## config.mk

```make
export PLATFORM = asap7
export DESIGN_NAME = vga_timing_gen_flat
export DESIGN_NICKNAME = d
export VERILOG_FILES = /design/src/rtl/vga_timing_gen_if.sv /design/src/rtl/vga_timing_gen.sv /design/src/flat_wrapper.sv
export SDC_FILE = /design/constraint.sdc
export NUM_CORES = 1
export LEC_CHECK = 0
export BUFFER_PORTS_ARGS = -buffer_cell BUFx2_ASAP7_75t_R
export CAP_MARGIN = 5
export CORE_AREA = 2 2 10 10.2
export CORNER = BC
export DETAILED_ROUTE_END_ITERATION = 12
export DIE_AREA = 0 0 12 12.2
export PLACE_DENSITY = 0.65
export SLEW_MARGIN = 15
export SYNTH_ARGS = -nofsm -noshare
export SYNTH_HDL_FRONTEND = slang
export SYNTH_SLANG_ARGS = --single-unit
```

## constraint.sdc

```tcl
# times in ps, capacitances in fF
create_clock -name clk -period 500 [get_ports clk]
set_input_delay 50 -clock clk [delete_from_list [all_inputs] [get_ports clk]]
set_output_delay 50 -clock clk [all_outputs]
set_load 0.5 [all_outputs]
```

## src/rtl/vga_timing_gen_if.sv

```systemverilog
`default_nettype none
// ============================================================================
// Module      : vga_timing_gen_if
// Description : Pixel timing bundle from the VGA timing generator to its sinks.
// Revision    : 1.0 - initial release
// ============================================================================
interface vga_timing_gen_if;
    logic        p_tick;
    logic [10:0] x;
    logic [9:0]  y;
    logic        video_on;
    logic        hsync;
    logic        vsync;
    logic        vblank_tick;

    modport master (
        output p_tick, x, y, video_on, hsync, vsync, vblank_tick
    );

    modport slave (
        input  p_tick, x, y, video_on, hsync, vsync, vblank_tick
    );
endinterface
`default_nettype wire

```

## src/rtl/vga_timing_gen.sv

```systemverilog
`default_nettype none
// ============================================================================
// Module      : vga_timing_gen
// Description : 640x480@60 VGA timing: pixel tick, x/y counters, sync pulses,
//               visible-area flag and a once-per-frame vertical-blank pulse.
// Revision    : 1.0 - initial release
// ============================================================================
module vga_timing_gen #(
    parameter int CLK_DIV   = 4,
    parameter int H_DISPLAY = 640,
    parameter int H_FRONT   = 16,
    parameter int H_SYNC    = 96,
    parameter int H_BACK    = 48,
    parameter int V_DISPLAY = 480,
    parameter int V_FRONT   = 10,
    parameter int V_SYNC    = 2,
    parameter int V_BACK    = 33
) (
    input  logic             clk,
    input  logic             reset,
    vga_timing_gen_if.master vga
);

    localparam int c_tw = (CLK_DIV > 1) ? $clog2(CLK_DIV) : 1;

    localparam logic [c_tw-1:0] c_tick_last = c_tw'(CLK_DIV - 1);
    localparam logic [10:0] c_h_last     = 11'(H_DISPLAY + H_FRONT + H_SYNC + H_BACK - 1);
    localparam logic [10:0] c_h_display  = 11'(H_DISPLAY);
    localparam logic [10:0] c_hs_start   = 11'(H_DISPLAY + H_FRONT);
    localparam logic [10:0] c_hs_end     = 11'(H_DISPLAY + H_FRONT + H_SYNC - 1);
    localparam logic [9:0]  c_v_last     = 10'(V_DISPLAY + V_FRONT + V_SYNC + V_BACK - 1);
    localparam logic [9:0]  c_v_display  = 10'(V_DISPLAY);
    localparam logic [9:0]  c_v_vis_last = 10'(V_DISPLAY - 1);
    localparam logic [9:0]  c_vs_start   = 10'(V_DISPLAY + V_FRONT);
    localparam logic [9:0]  c_vs_end     = 10'(V_DISPLAY + V_FRONT + V_SYNC - 1);

    logic [c_tw-1:0] r_tick;
    logic [10:0]     r_h;
    logic [9:0]      r_v;
    logic            r_hsync;
    logic            r_vsync;

    logic            w_p_tick;
    logic [10:0]     w_h_next;
    logic [9:0]      w_v_next;

    assign w_p_tick = (r_tick == c_tick_last);

    always_comb begin
        w_h_next = r_h;
        w_v_next = r_v;
        if (w_p_tick) begin
            if (r_h == c_h_last) begin
                w_h_next = 11'd0;
                w_v_next = (r_v == c_v_last) ? 10'd0 : r_v + 10'd1;
            end else begin
                w_h_next = r_h + 11'd1;
            end
        end
    end

    // Syncs are decoded from the next counter values so they switch on the
    // same edge as the x/y they belong to.
    always_ff @(posedge clk or posedge reset) begin
        if (reset) begin
            r_tick  <= '0;
            r_h     <= 11'd0;
            r_v     <= 10'd0;
            r_hsync <= 1'b1;
            r_vsync <= 1'b1;
        end else begin
            r_tick  <= w_p_tick ? '0 : r_tick + c_tw'(1);
            r_h     <= w_h_next;
            r_v     <= w_v_next;
            r_hsync <= !((w_h_next >= c_hs_start) && (w_h_next <= c_hs_end));
            r_vsync <= !((w_v_next >= c_vs_start) && (w_v_next <= c_vs_end));
        end
    end

    assign vga.p_tick      = w_p_tick;
    assign vga.x           = r_h;
    assign vga.y           = r_v;
    assign vga.video_on    = (r_h < c_h_display) && (r_v < c_v_display);
    assign vga.hsync       = r_hsync;
    assign vga.vsync       = r_vsync;
    assign vga.vblank_tick = w_p_tick && (r_h == c_h_last) && (r_v == c_v_vis_last);

endmodule
`default_nettype wire

```

## src/flat_wrapper.sv

```systemverilog
// flat-port wrapper written by rule: the top's interface ports become plain ports
module vga_timing_gen_flat 
#(
    parameter int CLK_DIV   = 4,
    parameter int H_DISPLAY = 640,
    parameter int H_FRONT   = 16,
    parameter int H_SYNC    = 96,
    parameter int H_BACK    = 48,
    parameter int V_DISPLAY = 480,
    parameter int V_FRONT   = 10,
    parameter int V_SYNC    = 2,
    parameter int V_BACK    = 33
)
  (clk, reset, vga_p_tick, vga_x, vga_y, vga_video_on, vga_hsync, vga_vsync, vga_vblank_tick);
  vga_timing_gen_if vga_i ();
  input  logic clk;
  input  logic reset;
  output wire logic [$bits(vga_i.p_tick)-1:0] vga_p_tick;
  output wire logic [$bits(vga_i.x)-1:0] vga_x;
  output wire logic [$bits(vga_i.y)-1:0] vga_y;
  output wire logic [$bits(vga_i.video_on)-1:0] vga_video_on;
  output wire logic [$bits(vga_i.hsync)-1:0] vga_hsync;
  output wire logic [$bits(vga_i.vsync)-1:0] vga_vsync;
  output wire logic [$bits(vga_i.vblank_tick)-1:0] vga_vblank_tick;
  assign vga_p_tick = vga_i.p_tick;
  assign vga_x = vga_i.x;
  assign vga_y = vga_i.y;
  assign vga_video_on = vga_i.video_on;
  assign vga_hsync = vga_i.hsync;
  assign vga_vsync = vga_i.vsync;
  assign vga_vblank_tick = vga_i.vblank_tick;
  vga_timing_gen #(.CLK_DIV(CLK_DIV), .H_DISPLAY(H_DISPLAY), .H_FRONT(H_FRONT), .H_SYNC(H_SYNC), .H_BACK(H_BACK), .V_DISPLAY(V_DISPLAY), .V_FRONT(V_FRONT), .V_SYNC(V_SYNC), .V_BACK(V_BACK)) u_core (.clk(clk), .reset(reset), .vga(vga_i));
endmodule
```

==> results of run 1 <==
[synthesized netlist by cell type, types with 2 or more instances]
master | number | area share
INVx1_ASAP7_75t_R | 28 | 0.057
DFFASRHQNx1_ASAP7_75t_R | 25 | 0.44
OR4x1_ASAP7_75t_R | 11 | 0.053
NOR2x1_ASAP7_75t_R | 10 | 0.041
OR3x1_ASAP7_75t_R | 9 | 0.037
XNOR2x2_ASAP7_75t_R | 8 | 0.060
OAI21x1_ASAP7_75t_R | 7 | 0.038
OR5x1_ASAP7_75t_R | 6 | 0.033
AND2x2_ASAP7_75t_R | 5 | 0.021
BUFx2_ASAP7_75t_R | 5 | 0.017
AND4x1_ASAP7_75t_R | 4 | 0.019
OA21x2_ASAP7_75t_R | 4 | 0.019
OR2x2_ASAP7_75t_R | 4 | 0.016
AND5x1_ASAP7_75t_R | 3 | 0.016
AO21x1_ASAP7_75t_R | 3 | 0.012
AND3x1_ASAP7_75t_R | 2 | 0.0082
OA31x2_ASAP7_75t_R | 2 | 0.021
[worst max-delay path, delay by kind of cell, from the launching register on]
kind,cells,cell delay (ps)
AND/OR/NAND/NOR,4,159
buffers and inverters,2,24
flip-flops,1,58
[logic make-up after synthesis]
group / Yosys count / synth area share
AOI/OAI and AO/OA: 22 / 0.132
xor gates and xnor gates: 9 / 0.0677
buffers and inverters: 34 / 0.0813
DFF: 25 / 0.444
and+or+nand+nor: 58 / 0.273
other: 1 / 0.00205
[placed cells by master, fill, tap and decap left out, types with 2 or more instances in the layout]
cell / n
AND4x1_ASAP7_75t_R: 4
OR4x1_ASAP7_75t_R: 11
OR2x2_ASAP7_75t_R: 4
DFFASRHQNx1_ASAP7_75t_R: 25
AND2x2_ASAP7_75t_R: 5
OR3x1_ASAP7_75t_R: 9
INVx1_ASAP7_75t_R: 28
BUFx2_ASAP7_75t_R: 31
AND3x1_ASAP7_75t_R: 2
NOR2x1_ASAP7_75t_R: 10
OA21x2_ASAP7_75t_R: 4
TIEHIx1_ASAP7_75t_R: 25
AO21x1_ASAP7_75t_R: 3
OAI21x1_ASAP7_75t_R: 7
OA31x2_ASAP7_75t_R: 2
OR5x1_ASAP7_75t_R: 6
XNOR2x2_ASAP7_75t_R: 8
AND5x1_ASAP7_75t_R: 3
[flip-flops by register name, summed over array words and instances (netlist names)]
register          flops
u_core.vga.vsync      1
u_core.vga.x         11
u_core.vga.y         10
u_core.vga.hsync      1
u_core.r_tick         2
[area by class of cell]
class | instances | area [um2]
inverter | 28 | 1.22
multi-input combinational | 89 | 10.1
timing repair buffer | 27 | 1.97
tie | 25 | 1.09
fill | 341 | 36.3
sequential | 25 | 9.48
tap | 58 | 1.69
clock buffer | 4 | 0.292
[where the power goes]
group	switching [W]	internal, W
Clock	0.0000226	0.0000108
Combinational	0.00000332	0.000000160
Sequential	0	0.0000453
Total	0.0000259	0.0000562
[stage by stage]
| stage | cells | power (W) | cell area, um2 |
|---|---|---|---|
| floorplan | 173 | 0.0000498 | 22.4 |
| global placement | 252 | 0.0000502 | 25.5 |
| detailed placement | 252 | 0.0000503 | 25.5 |
| CTS | 256 | 0.0000834 | 25.8 |
| global route | 256 | 0.0000859 | 25.8 |
| finish | 256 | 0.0000821 | 25.8 |
[metal layers]
layer / vias up / global-route usage
M1: 585 / -
M2: 850 / 0.0794
M3: 80 / 0.0699
M4: 15 / 0.0210
M5: 0 / 0.0105
M6: 0 / 0
M7: - / 0
[how the worst min path moves through the flow]
stage,depth (start not counted),slack (ps),from,endpoint
3_3_place_gp,0,40,u_core.r_tick[0]$_DFF_PP0_,u_core.r_tick[0]$_DFF_PP0_
6_report,0,38,u_core.r_tick[0]$_DFF_PP0_,u_core.r_tick[0]$_DFF_PP0_
3_5_place_dp,0,39,u_core.r_tick[0]$_DFF_PP0_,u_core.r_tick[0]$_DFF_PP0_
5_1_grt,0,39,u_core.r_tick[0]$_DFF_PP0_,u_core.r_tick[0]$_DFF_PP0_
2_1_floorplan,0,36,u_core.r_tick[0]$_DFF_PP0_,u_core.r_tick[0]$_DFF_PP0_
4_1_cts,0,38,u_core.r_tick[0]$_DFF_PP0_,u_core.r_tick[0]$_DFF_PP0_
==> metrics.txt, run 1 <==
antenna diode count=0; Post-CTS Setup Inserts=0; number of I/O port buffers=27; hold_ws=38.0 ps; Post-Place Worst Slack=216 ps; ratio of total power to cell area=3180 nW/um2; Die Area=146 um2; wire length on M4=50 um; effective utilization at floorplan=0.343; later-pin clock latency in the skew report=37 ps; root buf cell=BUFx2_ASAP7_75t_R; number of buffers created by CTS=3; critical register-to-register path startpoint=u_core.vga.x[3]$_DFF_PP0_; relative slew slack=0.495; Core Area=62.2 um2; RSZ-0062 raised after global routing=no; final core area utilization=0.415; number of cells traversed by the worst register-to-register path=5; synth-to-layout area growth=21.1%; final sum of negative setup slack=0 ps; Async SR Flop Fraction=1.00; Overall Global Routing Usage=0.0370; slew at the pin closest to its max-slew limit=162 ps; total iterations of the first detailed-routing run=3; average detailed-routed wire length per instance=1.71 um; antenna violation net count after detailed routing=0; classification of the worst setup path=reg -> out; via density per instance=5.98; clock transition at the registers of the reported paths=roughly 31 ps; fraction of layout instances using a drive strength above 1=0.303; Critical Path Sink Type=output pin; number of gates resized after CTS=0; CTS Hold Bufs=0; Top FF cell, synth=DFFASRHQNx1_ASAP7_75t_R; num ports=28; maximum buffer depth of the clock tree=2; highest ir drop seen on vdd=0.871 mV; leakage power summed over all cells=12.7 nW; sequential area share after synthesis=0.444; HPWL after detailed placement=around 340 um; DRC violation total after the first TritonRoute iteration=47; clock sinks=25; wire length of the first global-routing pass=719 um; placement row count=29; width of the die=~12 um; cell type of the slowest stage on the worst timing path=OR5x1_ASAP7_75t_R; reg2reg setup slack=250 ps; status=complete, no violations; Total Wirelength=438 um; post-synthesis cell area=21.3 um2; register bit total from synthesis=25; ordered list of cells on the worst path=OR4x1, OR5x1, OR4x1, INVx1, AND5x1, BUFx2; max-capacitance violation count=0; Fmax=3.03 GHz; critical path data required time=450 ps; most common cell type on the critical path=OR4x1_ASAP7_75t_R; number of remaining DRC errors=0; layout net count=201; maximum number of pins on one net before global-route repair=26; total vias in the final route=1,530; crit path capture=vga_vblank_tick; post-layout minimum cycle time=~330 ps; number of levels in the clock H-tree=1; routed wl M3=202 um; hold crit path type=reg -> reg; post-route M2 wirelength=175 um; hold violation count in the final report=0; Avg Inst Size Synth=roughly 0.14 um2; critical path's largest stage delay=63 ps; die span in y=12.2 um; Layout Skew=3.19 ps; aggregate global routing overflow=0; Slew Viols, Final=0; DR top layer=M5; capturing point of the worst reg2reg path=u_core.vga.y[8]$_DFF_PP0_; kind of start point of the critical path=flop; number of distinct standard cells referenced by the synthesized netlist=30; CTS tree=built; last weighted congestion value of the routability-driven placer=~0.57; post-synthesis cell count=149; data arrival time of the critical path=280 ps; worst setup path startpoint=u_core.vga.x[3]$_DFF_PP0_; Finish-stage setup viols=0; number of warnings issued by yosys=1; crit path max fanout=11; vias in the first global route=1,420; worst-case setup margin in the final layout=170 ps; fin crit share=0.661
Power figures use the tool's default switching activity.
==> run 2: changes to the inputs <==
--- a/config.mk
+++ b/config.mk
@@ -5,13 +5,14 @@
 export SDC_FILE = /design/constraint.sdc
 export NUM_CORES = 1
 export LEC_CHECK = 0
+export ABC_AREA = 1
 export BUFFER_PORTS_ARGS = -buffer_cell BUFx2_ASAP7_75t_R
 export CAP_MARGIN = 5
-export CORE_AREA = 2 2 10 10.2
+export CORE_AREA = 2 2 10.6 10.8
 export CORNER = BC
 export DETAILED_ROUTE_END_ITERATION = 12
-export DIE_AREA = 0 0 12 12.2
-export PLACE_DENSITY = 0.65
+export DIE_AREA = 0 0 12.6 12.8
+export PLACE_DENSITY = 0.67
 export SLEW_MARGIN = 15
 export SYNTH_ARGS = -nofsm -noshare
 export SYNTH_HDL_FRONTEND = slang
==> constraint.sdc (replaced) <==
# times in ps, capacitances in fF
create_clock -name clk -period 290 [get_ports clk]
set_input_delay 29 -clock clk [delete_from_list [all_inputs] [get_ports clk]]
set_output_delay 29 -clock clk [all_outputs]
set_load 0.5 [all_outputs]
==> metrics.txt, run 2 <==
sequential area share after synthesis=0.383 (was 0.444); Overall Global Routing Usage=0.0347 (was 0.0370); highest ir drop seen on vdd=1.56 mV (was 0.871 mV); total vias in the final route=1,570 (was 1,530); effective utilization at floorplan=0.336 (was 0.343); number of distinct standard cells referenced by the synthesized netlist=21 (was 30); post-synthesis compound-gate area fraction=0.0789 (was 0.132); Total Wirelength=447 um (was 438 um); register bit total from synthesis=25 (unchanged); commonest cells after routing, fill and taps aside=36 x INVx1_ASAP7_75t_R, 31 x BUFx2_ASAP7_75t_R, 25 x DFFASRHQNx1_ASAP7_75t_R, 25 x TIEHIx1_ASAP7_75t_R, 23 x NOR2x1_ASAP7_75t_R (was 31 x BUFx2_ASAP7_75t_R, 28 x INVx1_ASAP7_75t_R, 25 x DFFASRHQNx1_ASAP7_75t_R, 25 x TIEHIx1_ASAP7_75t_R, 11 x OR4x1_ASAP7_75t_R); DRC violation total after the first TritonRoute iteration=37 (was 47); via density per instance=5.23 (was 5.98); layout net count=239 (was 201); status=complete, no violations (unchanged); Filler Cells Inserted=414 (was 341); most numerous cell types in the synthesized netlist=36 x INVx1_ASAP7_75t_R, 25 x DFFASRHQNx1_ASAP7_75t_R, 23 x NOR2x1_ASAP7_75t_R (was 28 x INVx1_ASAP7_75t_R, 25 x DFFASRHQNx1_ASAP7_75t_R, 11 x OR4x1_ASAP7_75t_R); leakage power summed over all cells=15.2 nW (was 12.7 nW); Top FF cell, synth=DFFASRHQNx1_ASAP7_75t_R (unchanged); hold violation count in the final report=0 (unchanged); placement row count=32 (was 29); fraction of layout instances using a drive strength above 1=0.292 (was 0.303); hold_ws=10.2 ps (was 38.0 ps); largest cells by area after synthesis=DFFASRHQNx1_ASAP7_75t_R 38%, NOR2x1_ASAP7_75t_R 8.1%, NAND2x1_ASAP7_75t_R 7.1% (was DFFASRHQNx1_ASAP7_75t_R 44%, XNOR2x2_ASAP7_75t_R 6.0%, INVx1_ASAP7_75t_R 5.7%); number of gates resized after CTS=0 (unchanged); Die Area=161 um2 (was 146 um2); Post-CTS Setup Inserts=0 (unchanged); clock transition at the registers of the reported paths=31 ps (about the same); die span in y=12.8 um (was 12.2 um); clock sinks=25 (unchanged); ordered list of cells on the worst path=NAND3x1, INVx1, NAND2x1, NOR2x2, AND5x1, BUFx2 (was OR4x1, OR5x1, OR4x1, INVx1, AND5x1, BUFx2); number of buffers created by CTS=3 (unchanged); crit path max fanout=6 (was 11); aggregate global routing overflow=0 (unchanged); slew at the pin closest to its max-slew limit=99.1 ps (was 162 ps); total iterations of the first detailed-routing run=2 (was 3); post-synthesis cell area=24.8 um2 (was 21.3 um2); number of I/O port buffers=27 (unchanged); leading cell type by number of instances after synthesis=INVx1_ASAP7_75t_R (unchanged); max-capacitance violation count=0 (unchanged); CTS tree=built (unchanged); Storage cell area=9.48 um2 (unchanged); Async SR Flop Fraction=1.00 (unchanged); CTS Hold Bufs=0 (unchanged); RSZ-0062 raised after global routing=no (unchanged); reg2reg setup slack=61 ps (was 250 ps); Finish-stage setup viols=0 (unchanged); antenna violation net count after detailed routing=0 (unchanged); vias in the first global route=1,548 (was 1,420); library cell occupying the most area in the post-synthesis netlist=DFFASRHQNx1_ASAP7_75t_R (unchanged); post-layout minimum cycle time=237 ps; hold crit path type=in -> async (was reg -> reg); data arrival time of the critical path=208 ps (was 280 ps); M2 Resource Use GR=0.0722 (was 0.0794); synth-to-layout area growth=20.7% (was 21.1%); maximum buffer depth of the clock tree=2 (unchanged); largest family of logic cells by synthesized area=simple AND/OR/NAND/NOR gates (unchanged); number of remaining DRC errors=0 (unchanged); post-synthesis cell count=182 (was 149); num ports=28 (unchanged); root buf cell=BUFx2_ASAP7_75t_R (unchanged); M3 usage=0.0740 (was 0.0699); simple-gate share of the synthesized area=0.395 (was 0.273); Slew Viols, Final=0 (unchanged); later-pin clock latency in the skew report=37 ps (about the same); number of warnings issued by yosys=1 (unchanged); width of the die=12.6 um (was 12 um); relative slew slack=0.690 (was 0.495); ratio of total power to cell area=4750 nW/um2 (was 3180 nW/um2); kind of start point of the critical path=flop (unchanged); share of the synthesized netlist area taken by xor and xnor gates=0.0648 (was 0.0677); share of synthesized cell area in full adder, half adder and majority cells=0 (unchanged); maximum number of pins on one net before global-route repair=16 (was 26); average detailed-routed wire length per instance=1.49 um (was 1.71 um); Avg Inst Size Synth=0.136 um2 (was 0.143 um2); wire length of the first global-routing pass=732 um (was 719 um); fin crit share=0.817; last weighted congestion value of the routability-driven placer=0.545 (was 0.568); number of levels in the clock H-tree=1 (unchanged); post-synth top area share=0.383 (was 0.444); global routing usage on M4=0.0123 (was 0.0210); Layout Skew=3.91 ps (was 3.19 ps); most common library cell in the layout ignoring fill and taps=INVx1_ASAP7_75t_R (was BUFx2_ASAP7_75t_R); final sum of negative setup slack=0 ps (unchanged); critical path data required time=261 ps (was 450 ps); antenna diode count=0 (unchanged); classification of the worst setup path=reg -> out (unchanged); Top Family by Delay on Critical Path=simple AND/OR/NAND/NOR gates (unchanged); critical path's largest stage delay=62 ps (was 63 ps); grt peak-use layer=M3 (was M2); Core Area=73.7 um2 (was 62.2 um2); cell type of the slowest stage on the worst timing path=DFFASRHQNx1_ASAP7_75t_R (was OR5x1_ASAP7_75t_R); multi-input logic area=13.3 um2 (was 10.1 um2); HPWL after detailed placement=383 um (was 340 um); Critical Path Sink Type=output pin (unchanged); count of buffer and inverter cells on the critical path=2 (unchanged); number of flip-flops under the largest register name=11 (unchanged); Fmax=4.22 GHz
[run 2: cell count changes in the layout (fill, tap and decap cells not counted), moves of 7 or more]
cell	change
INVx1_ASAP7_75t_R	+8
OR4x1_ASAP7_75t_R	-11
NAND3x1_ASAP7_75t_R	+9
XOR2x2_ASAP7_75t_R	+9
OR3x1_ASAP7_75t_R	-9
AOI21x1_ASAP7_75t_R	+7
NOR2x1_ASAP7_75t_R	+13
NAND2x1_ASAP7_75t_R	+20
XNOR2x2_ASAP7_75t_R	-8
NOR2x2_ASAP7_75t_R	+11
[run 2: power breakdown]
group            total, W  switching, W  internal (W)
Clock           0.0000575     0.0000389     0.0000186
Sequential      0.0000781             0     0.0000781
Combinational  0.00000647    0.00000582   0.000000636
[run 2: kinds of logic after synthesis]
family          count (synthesis)
simple gates                   89
buf+inv                        40
flops                          25
compound gates                 17
xor+xnor                       10
other cells                     1
[run 2: final timing paths]
kind                                            start  cells past startpoint                    endpoint
setup reg to reg            u_core.vga.y[1]$_DFF_PP0_                      9  u_core.vga.vsync$_DFF_PP1_
hold reg to reg            u_core.r_tick[0]$_DFF_PP0_                      0  u_core.r_tick[0]$_DFF_PP0_
setup / recovery           u_core.vga.x[10]$_DFF_PP0_                      6             vga_vblank_tick
min in group clk           u_core.r_tick[0]$_DFF_PP0_                      0  u_core.r_tick[0]$_DFF_PP0_
hold / removal                                  reset                      2   u_core.vga.y[3]$_DFF_PP0_
max in group asynchronous                       reset                      3   u_core.vga.x[5]$_DFF_PP0_
[run 2: layout make-up]
type / count / share of cell area
repair buffers: 28 / 0.0688
tie cells: 25 / 0.0366
multi-input cells: 116 / 0.446
flip-flops and latches: 25 / 0.317
inverters: 38 / 0.0591
well taps: 64 / 0.0625
clock buffers: 4 / 0.00976
[run 2: routing by layer]
layer	vias to the layer above	wire length [um]
M6	0	0
M4	17	34
M7	-	0
M2	861	172
M3	63	227
M1	629	-
M5	0	13
[run 2: stage by stage]
step | cell area, um2 | total power [W] | utilization | worst slack [ps] | instances
2_1_floorplan | 25.8 | 0.0000858 | - | 80.6 | 206
3_3_place_gp | 29.6 | 0.0000871 | 0.401 | 69.1 | 296
3_5_place_dp | 29.6 | 0.0000871 | 0.401 | 67.9 | 296
4_1_cts | 29.9 | 0.000143 | 0.405 | 49.8 | 300
5_1_grt | 29.9 | 0.000148 | 0.405 | 43.3 | 300
6_report | 29.9 | 0.000142 | 0.405 | 53.0 | 300
==> run 3: changes to the inputs <==
==> constraint.sdc (replaced) <==
# times in ps, capacitances in fF
create_clock -name clk -period 200 [get_ports clk]
set_input_delay 20 -clock clk [delete_from_list [all_inputs] [get_ports clk]]
set_output_delay 20 -clock clk [all_outputs]
set_load 0.5 [all_outputs]
==> metrics.txt, run 3 (same netlist as run 2, synthesis figures left out) <==
data arrival time of the critical path=183 ps (was 208 ps); crit path max fanout=3 (was 6); Fmax=4.93 GHz; fraction of layout instances using a drive strength above 1=0.422 (was 0.292); kind of start point of the critical path=flop (unchanged); slew at the pin closest to its max-slew limit=91.0 ps (was 99.1 ps); most common library cell in the layout ignoring fill and taps=BUFx3_ASAP7_75t_R (was INVx1_ASAP7_75t_R); DRC violation total after the first TritonRoute iteration=11 (was 37); HPWL after detailed placement=415 um (was 383 um); Core Area=73.7 um2 (unchanged); clock transition at the registers of the reported paths=33 ps (was 31 ps); leakage power summed over all cells=21.7 nW (was 15.2 nW); number of buffers created by CTS=3 (unchanged); non-filler cells in the finished layout=341 (was 300); count of buffer and inverter cells on the critical path=3 (was 2); number of cells traversed by the worst register-to-register path=9 (unchanged); Total Wirelength=506 um (was 447 um); root buf cell=BUFx2_ASAP7_75t_R (unchanged); number of remaining DRC errors=0 (unchanged); hold crit path type=in -> async (unchanged); classification of the worst setup path=reg -> out (unchanged); placement row count=32 (unchanged); final core area utilization=0.462 (was 0.405); Top Family by Delay on Critical Path=simple AND/OR/NAND/NOR gates (unchanged); number of I/O port buffers=27 (unchanged); Finish-stage setup viols=2 (was 0); aggregate global routing overflow=0 (unchanged); RSZ-0062 raised after global routing=yes (was no); status=finished, violations left (was complete, no violations); ordered list of cells on the worst path=NOR2x1, NAND2x2, BUFx6f, INVx3, AND5x2, BUFx3 (was NAND3x1, INVx1, NAND2x1, NOR2x2, AND5x1, BUFx2); effective utilization at floorplan=0.336 (unchanged); relative slew slack=0.716 (was 0.690); violated checks=negative setup slack; power consumption=0.000209 W (was 0.000142 W); Critical Path Sink Type=output pin (unchanged); layout net count=280 (was 239); die span in y=12.8 um (unchanged); critical path's largest stage delay=50 ps (was 62 ps); wire length of the first global-routing pass=824 um (was 732 um); cell type of the slowest stage on the worst timing path=DFFASRHQNx1_ASAP7_75t_R (unchanged); CTS tree=built (unchanged); total vias in the final route=1,757 (was 1,570); critical path data required time=180 ps (was 261 ps); average detailed-routed wire length per instance=1.48 um (was 1.49 um); clock sinks=25 (unchanged); maximum number of pins on one net before global-route repair=14 (was 16); commonest cells after routing, fill and taps aside=39 x BUFx3_ASAP7_75t_R, 33 x INVx1_ASAP7_75t_R, 31 x BUFx2_ASAP7_75t_R (was 36 x INVx1_ASAP7_75t_R, 31 x BUFx2_ASAP7_75t_R, 25 x DFFASRHQNx1_ASAP7_75t_R, 25 x TIEHIx1_ASAP7_75t_R, 23 x NOR2x1_ASAP7_75t_R); via density per instance=5.15 (was 5.23); worst-case setup margin in the final layout=-2.88 ps (was 53.0 ps); num ports=28 (unchanged); later-pin clock latency in the skew report=38 ps (was 37 ps); number of levels in the clock H-tree=1 (unchanged); antenna violation net count after detailed routing=0 (unchanged); ratio of total power to cell area=6120 nW/um2 (was 4750 nW/um2); final sum of negative setup slack=-4.00 ps (was 0 ps); Slew Viols, Final=0 (unchanged); number of flip-flops under the largest register name=11 (unchanged); routed wl M3=264 um (was 227 um); Die Area=161 um2 (unchanged); total iterations of the first detailed-routing run=2 (unchanged); last weighted congestion value of the routability-driven placer=0.548 (was 0.545); wire length on M4=39 um (was 34 um); Layout Skew=4.55 ps (was 3.91 ps); antenna diode count=0 (unchanged); Overall Global Routing Usage=0.0386 (was 0.0347); fin crit share=1.01; max-capacitance violation count=0 (unchanged); width of the die=12.6 um (unchanged); hold violation count in the final report=0 (unchanged); highest ir drop seen on vdd=2.32 mV (was 1.56 mV); hold_ws=8.94 ps (was 10.2 ps); number of stages on the worst setup path=6 (unchanged); post-layout minimum cycle time=203 ps; number of cells after detailed placement=319 (was 296); maximum buffer depth of the clock tree=2 (unchanged); synth-to-layout area growth=37.6% (was 20.7%); vias in the first global route=1,692 (was 1,548); post-route M2 wirelength=187 um (was 172 um)
-- run 3: cell types whose count changed in the layout (fill, tap and decap cells not counted) --
cell,before,now
BUFx3_ASAP7_75t_R,1,39
INVx1_ASAP7_75t_R,36,33
NAND2x1_ASAP7_75t_R,20,17
NAND2x2_ASAP7_75t_R,6,9
BUFx6f_ASAP7_75t_R,0,2
INVx2_ASAP7_75t_R,0,2
AND2x2_ASAP7_75t_R,8,7
AND2x4_ASAP7_75t_R,0,1
AND5x1_ASAP7_75t_R,1,0
AND5x2_ASAP7_75t_R,0,1
BUFx4f_ASAP7_75t_R,0,1
INVx3_ASAP7_75t_R,0,1
-- run 3: worst paths after layout --
check | start | slack (ps) | endpoint
setup / recovery | u_core.vga.y[3]$_DFF_PP0_ | -3 | vga_vblank_tick
hold / removal | reset | 9 | u_core.vga.y[1]$_DFF_PP0_
setup reg to reg | u_core.vga.x[0]$_DFF_PP0_ | -1 | u_core.vga.vsync$_DFF_PP1_
hold reg to reg | u_core.r_tick[0]$_DFF_PP0_ | 49 | u_core.r_tick[0]$_DFF_PP0_
max in group asynchronous | reset | 135 | u_core.vga.x[1]$_DFF_PP0_
min in group clk | u_core.r_tick[0]$_DFF_PP0_ | 49 | u_core.r_tick[0]$_DFF_PP0_
-- run 3: layer usage --
metal / vias to the layer above / part of all wire / global-route usage
M3: 72 / 0.52 / 0.0814
M6: 0 / 0 / 0
M1: 711 / - / -
M7: - / 0 / 0
M4: 19 / 0.077 / 0.0143
M5: 0 / 0.028 / 0.00981
M2: 955 / 0.37 / 0.0807
-- run 3: per-stage QoR --
step	area [um2]	setup WS [ps]
after global routing	34.1	-8.63
after detailed placement	31.7	0.862
after global placement	31.7	4.01
after floorplan	25.8	-9.41
final	34.1	-2.88
after CTS	33.4	-2.58
-- run 3: timing repair --
action / in CTS / in global routing
endpoints found under the setup margin: 3 / 4
resized for setup: 9 / 3
setup buffers: 11 / 6
hold buffers: 1 / 0
endpoints found under the hold margin: 10 / 0
pin swaps: 6 / 7
-- run 3: power by group --
| group | internal [W] | leakage [nW] | switching, W |
|---|---|---|---|
| clock network | 0.0000270 | 0.174 | 0.0000587 |
| registers | 0.000113 | 2.65 | 0 |
| logic | 0.00000124 | 18.9 | 0.00000848 |
| total | 0.000141 | 21.7 | 0.0000671 |
-- run 3: tightest hold or removal path: stages --
cell,delay (ps)
BUFx2_ASAP7_75t_R,10
BUFx2_ASAP7_75t_R,12
INVx1_ASAP7_75t_R,34
-- run 3: cell type report --
class	instances	area, um2
fillers	386	39.6
multi-input cells	116	13.7
flip-flops and latches	25	9.48
repair buffers	69	5.79
well taps	64	1.87
inverters	38	1.82
tie cells	25	1.09
clock buffers	4	0.292
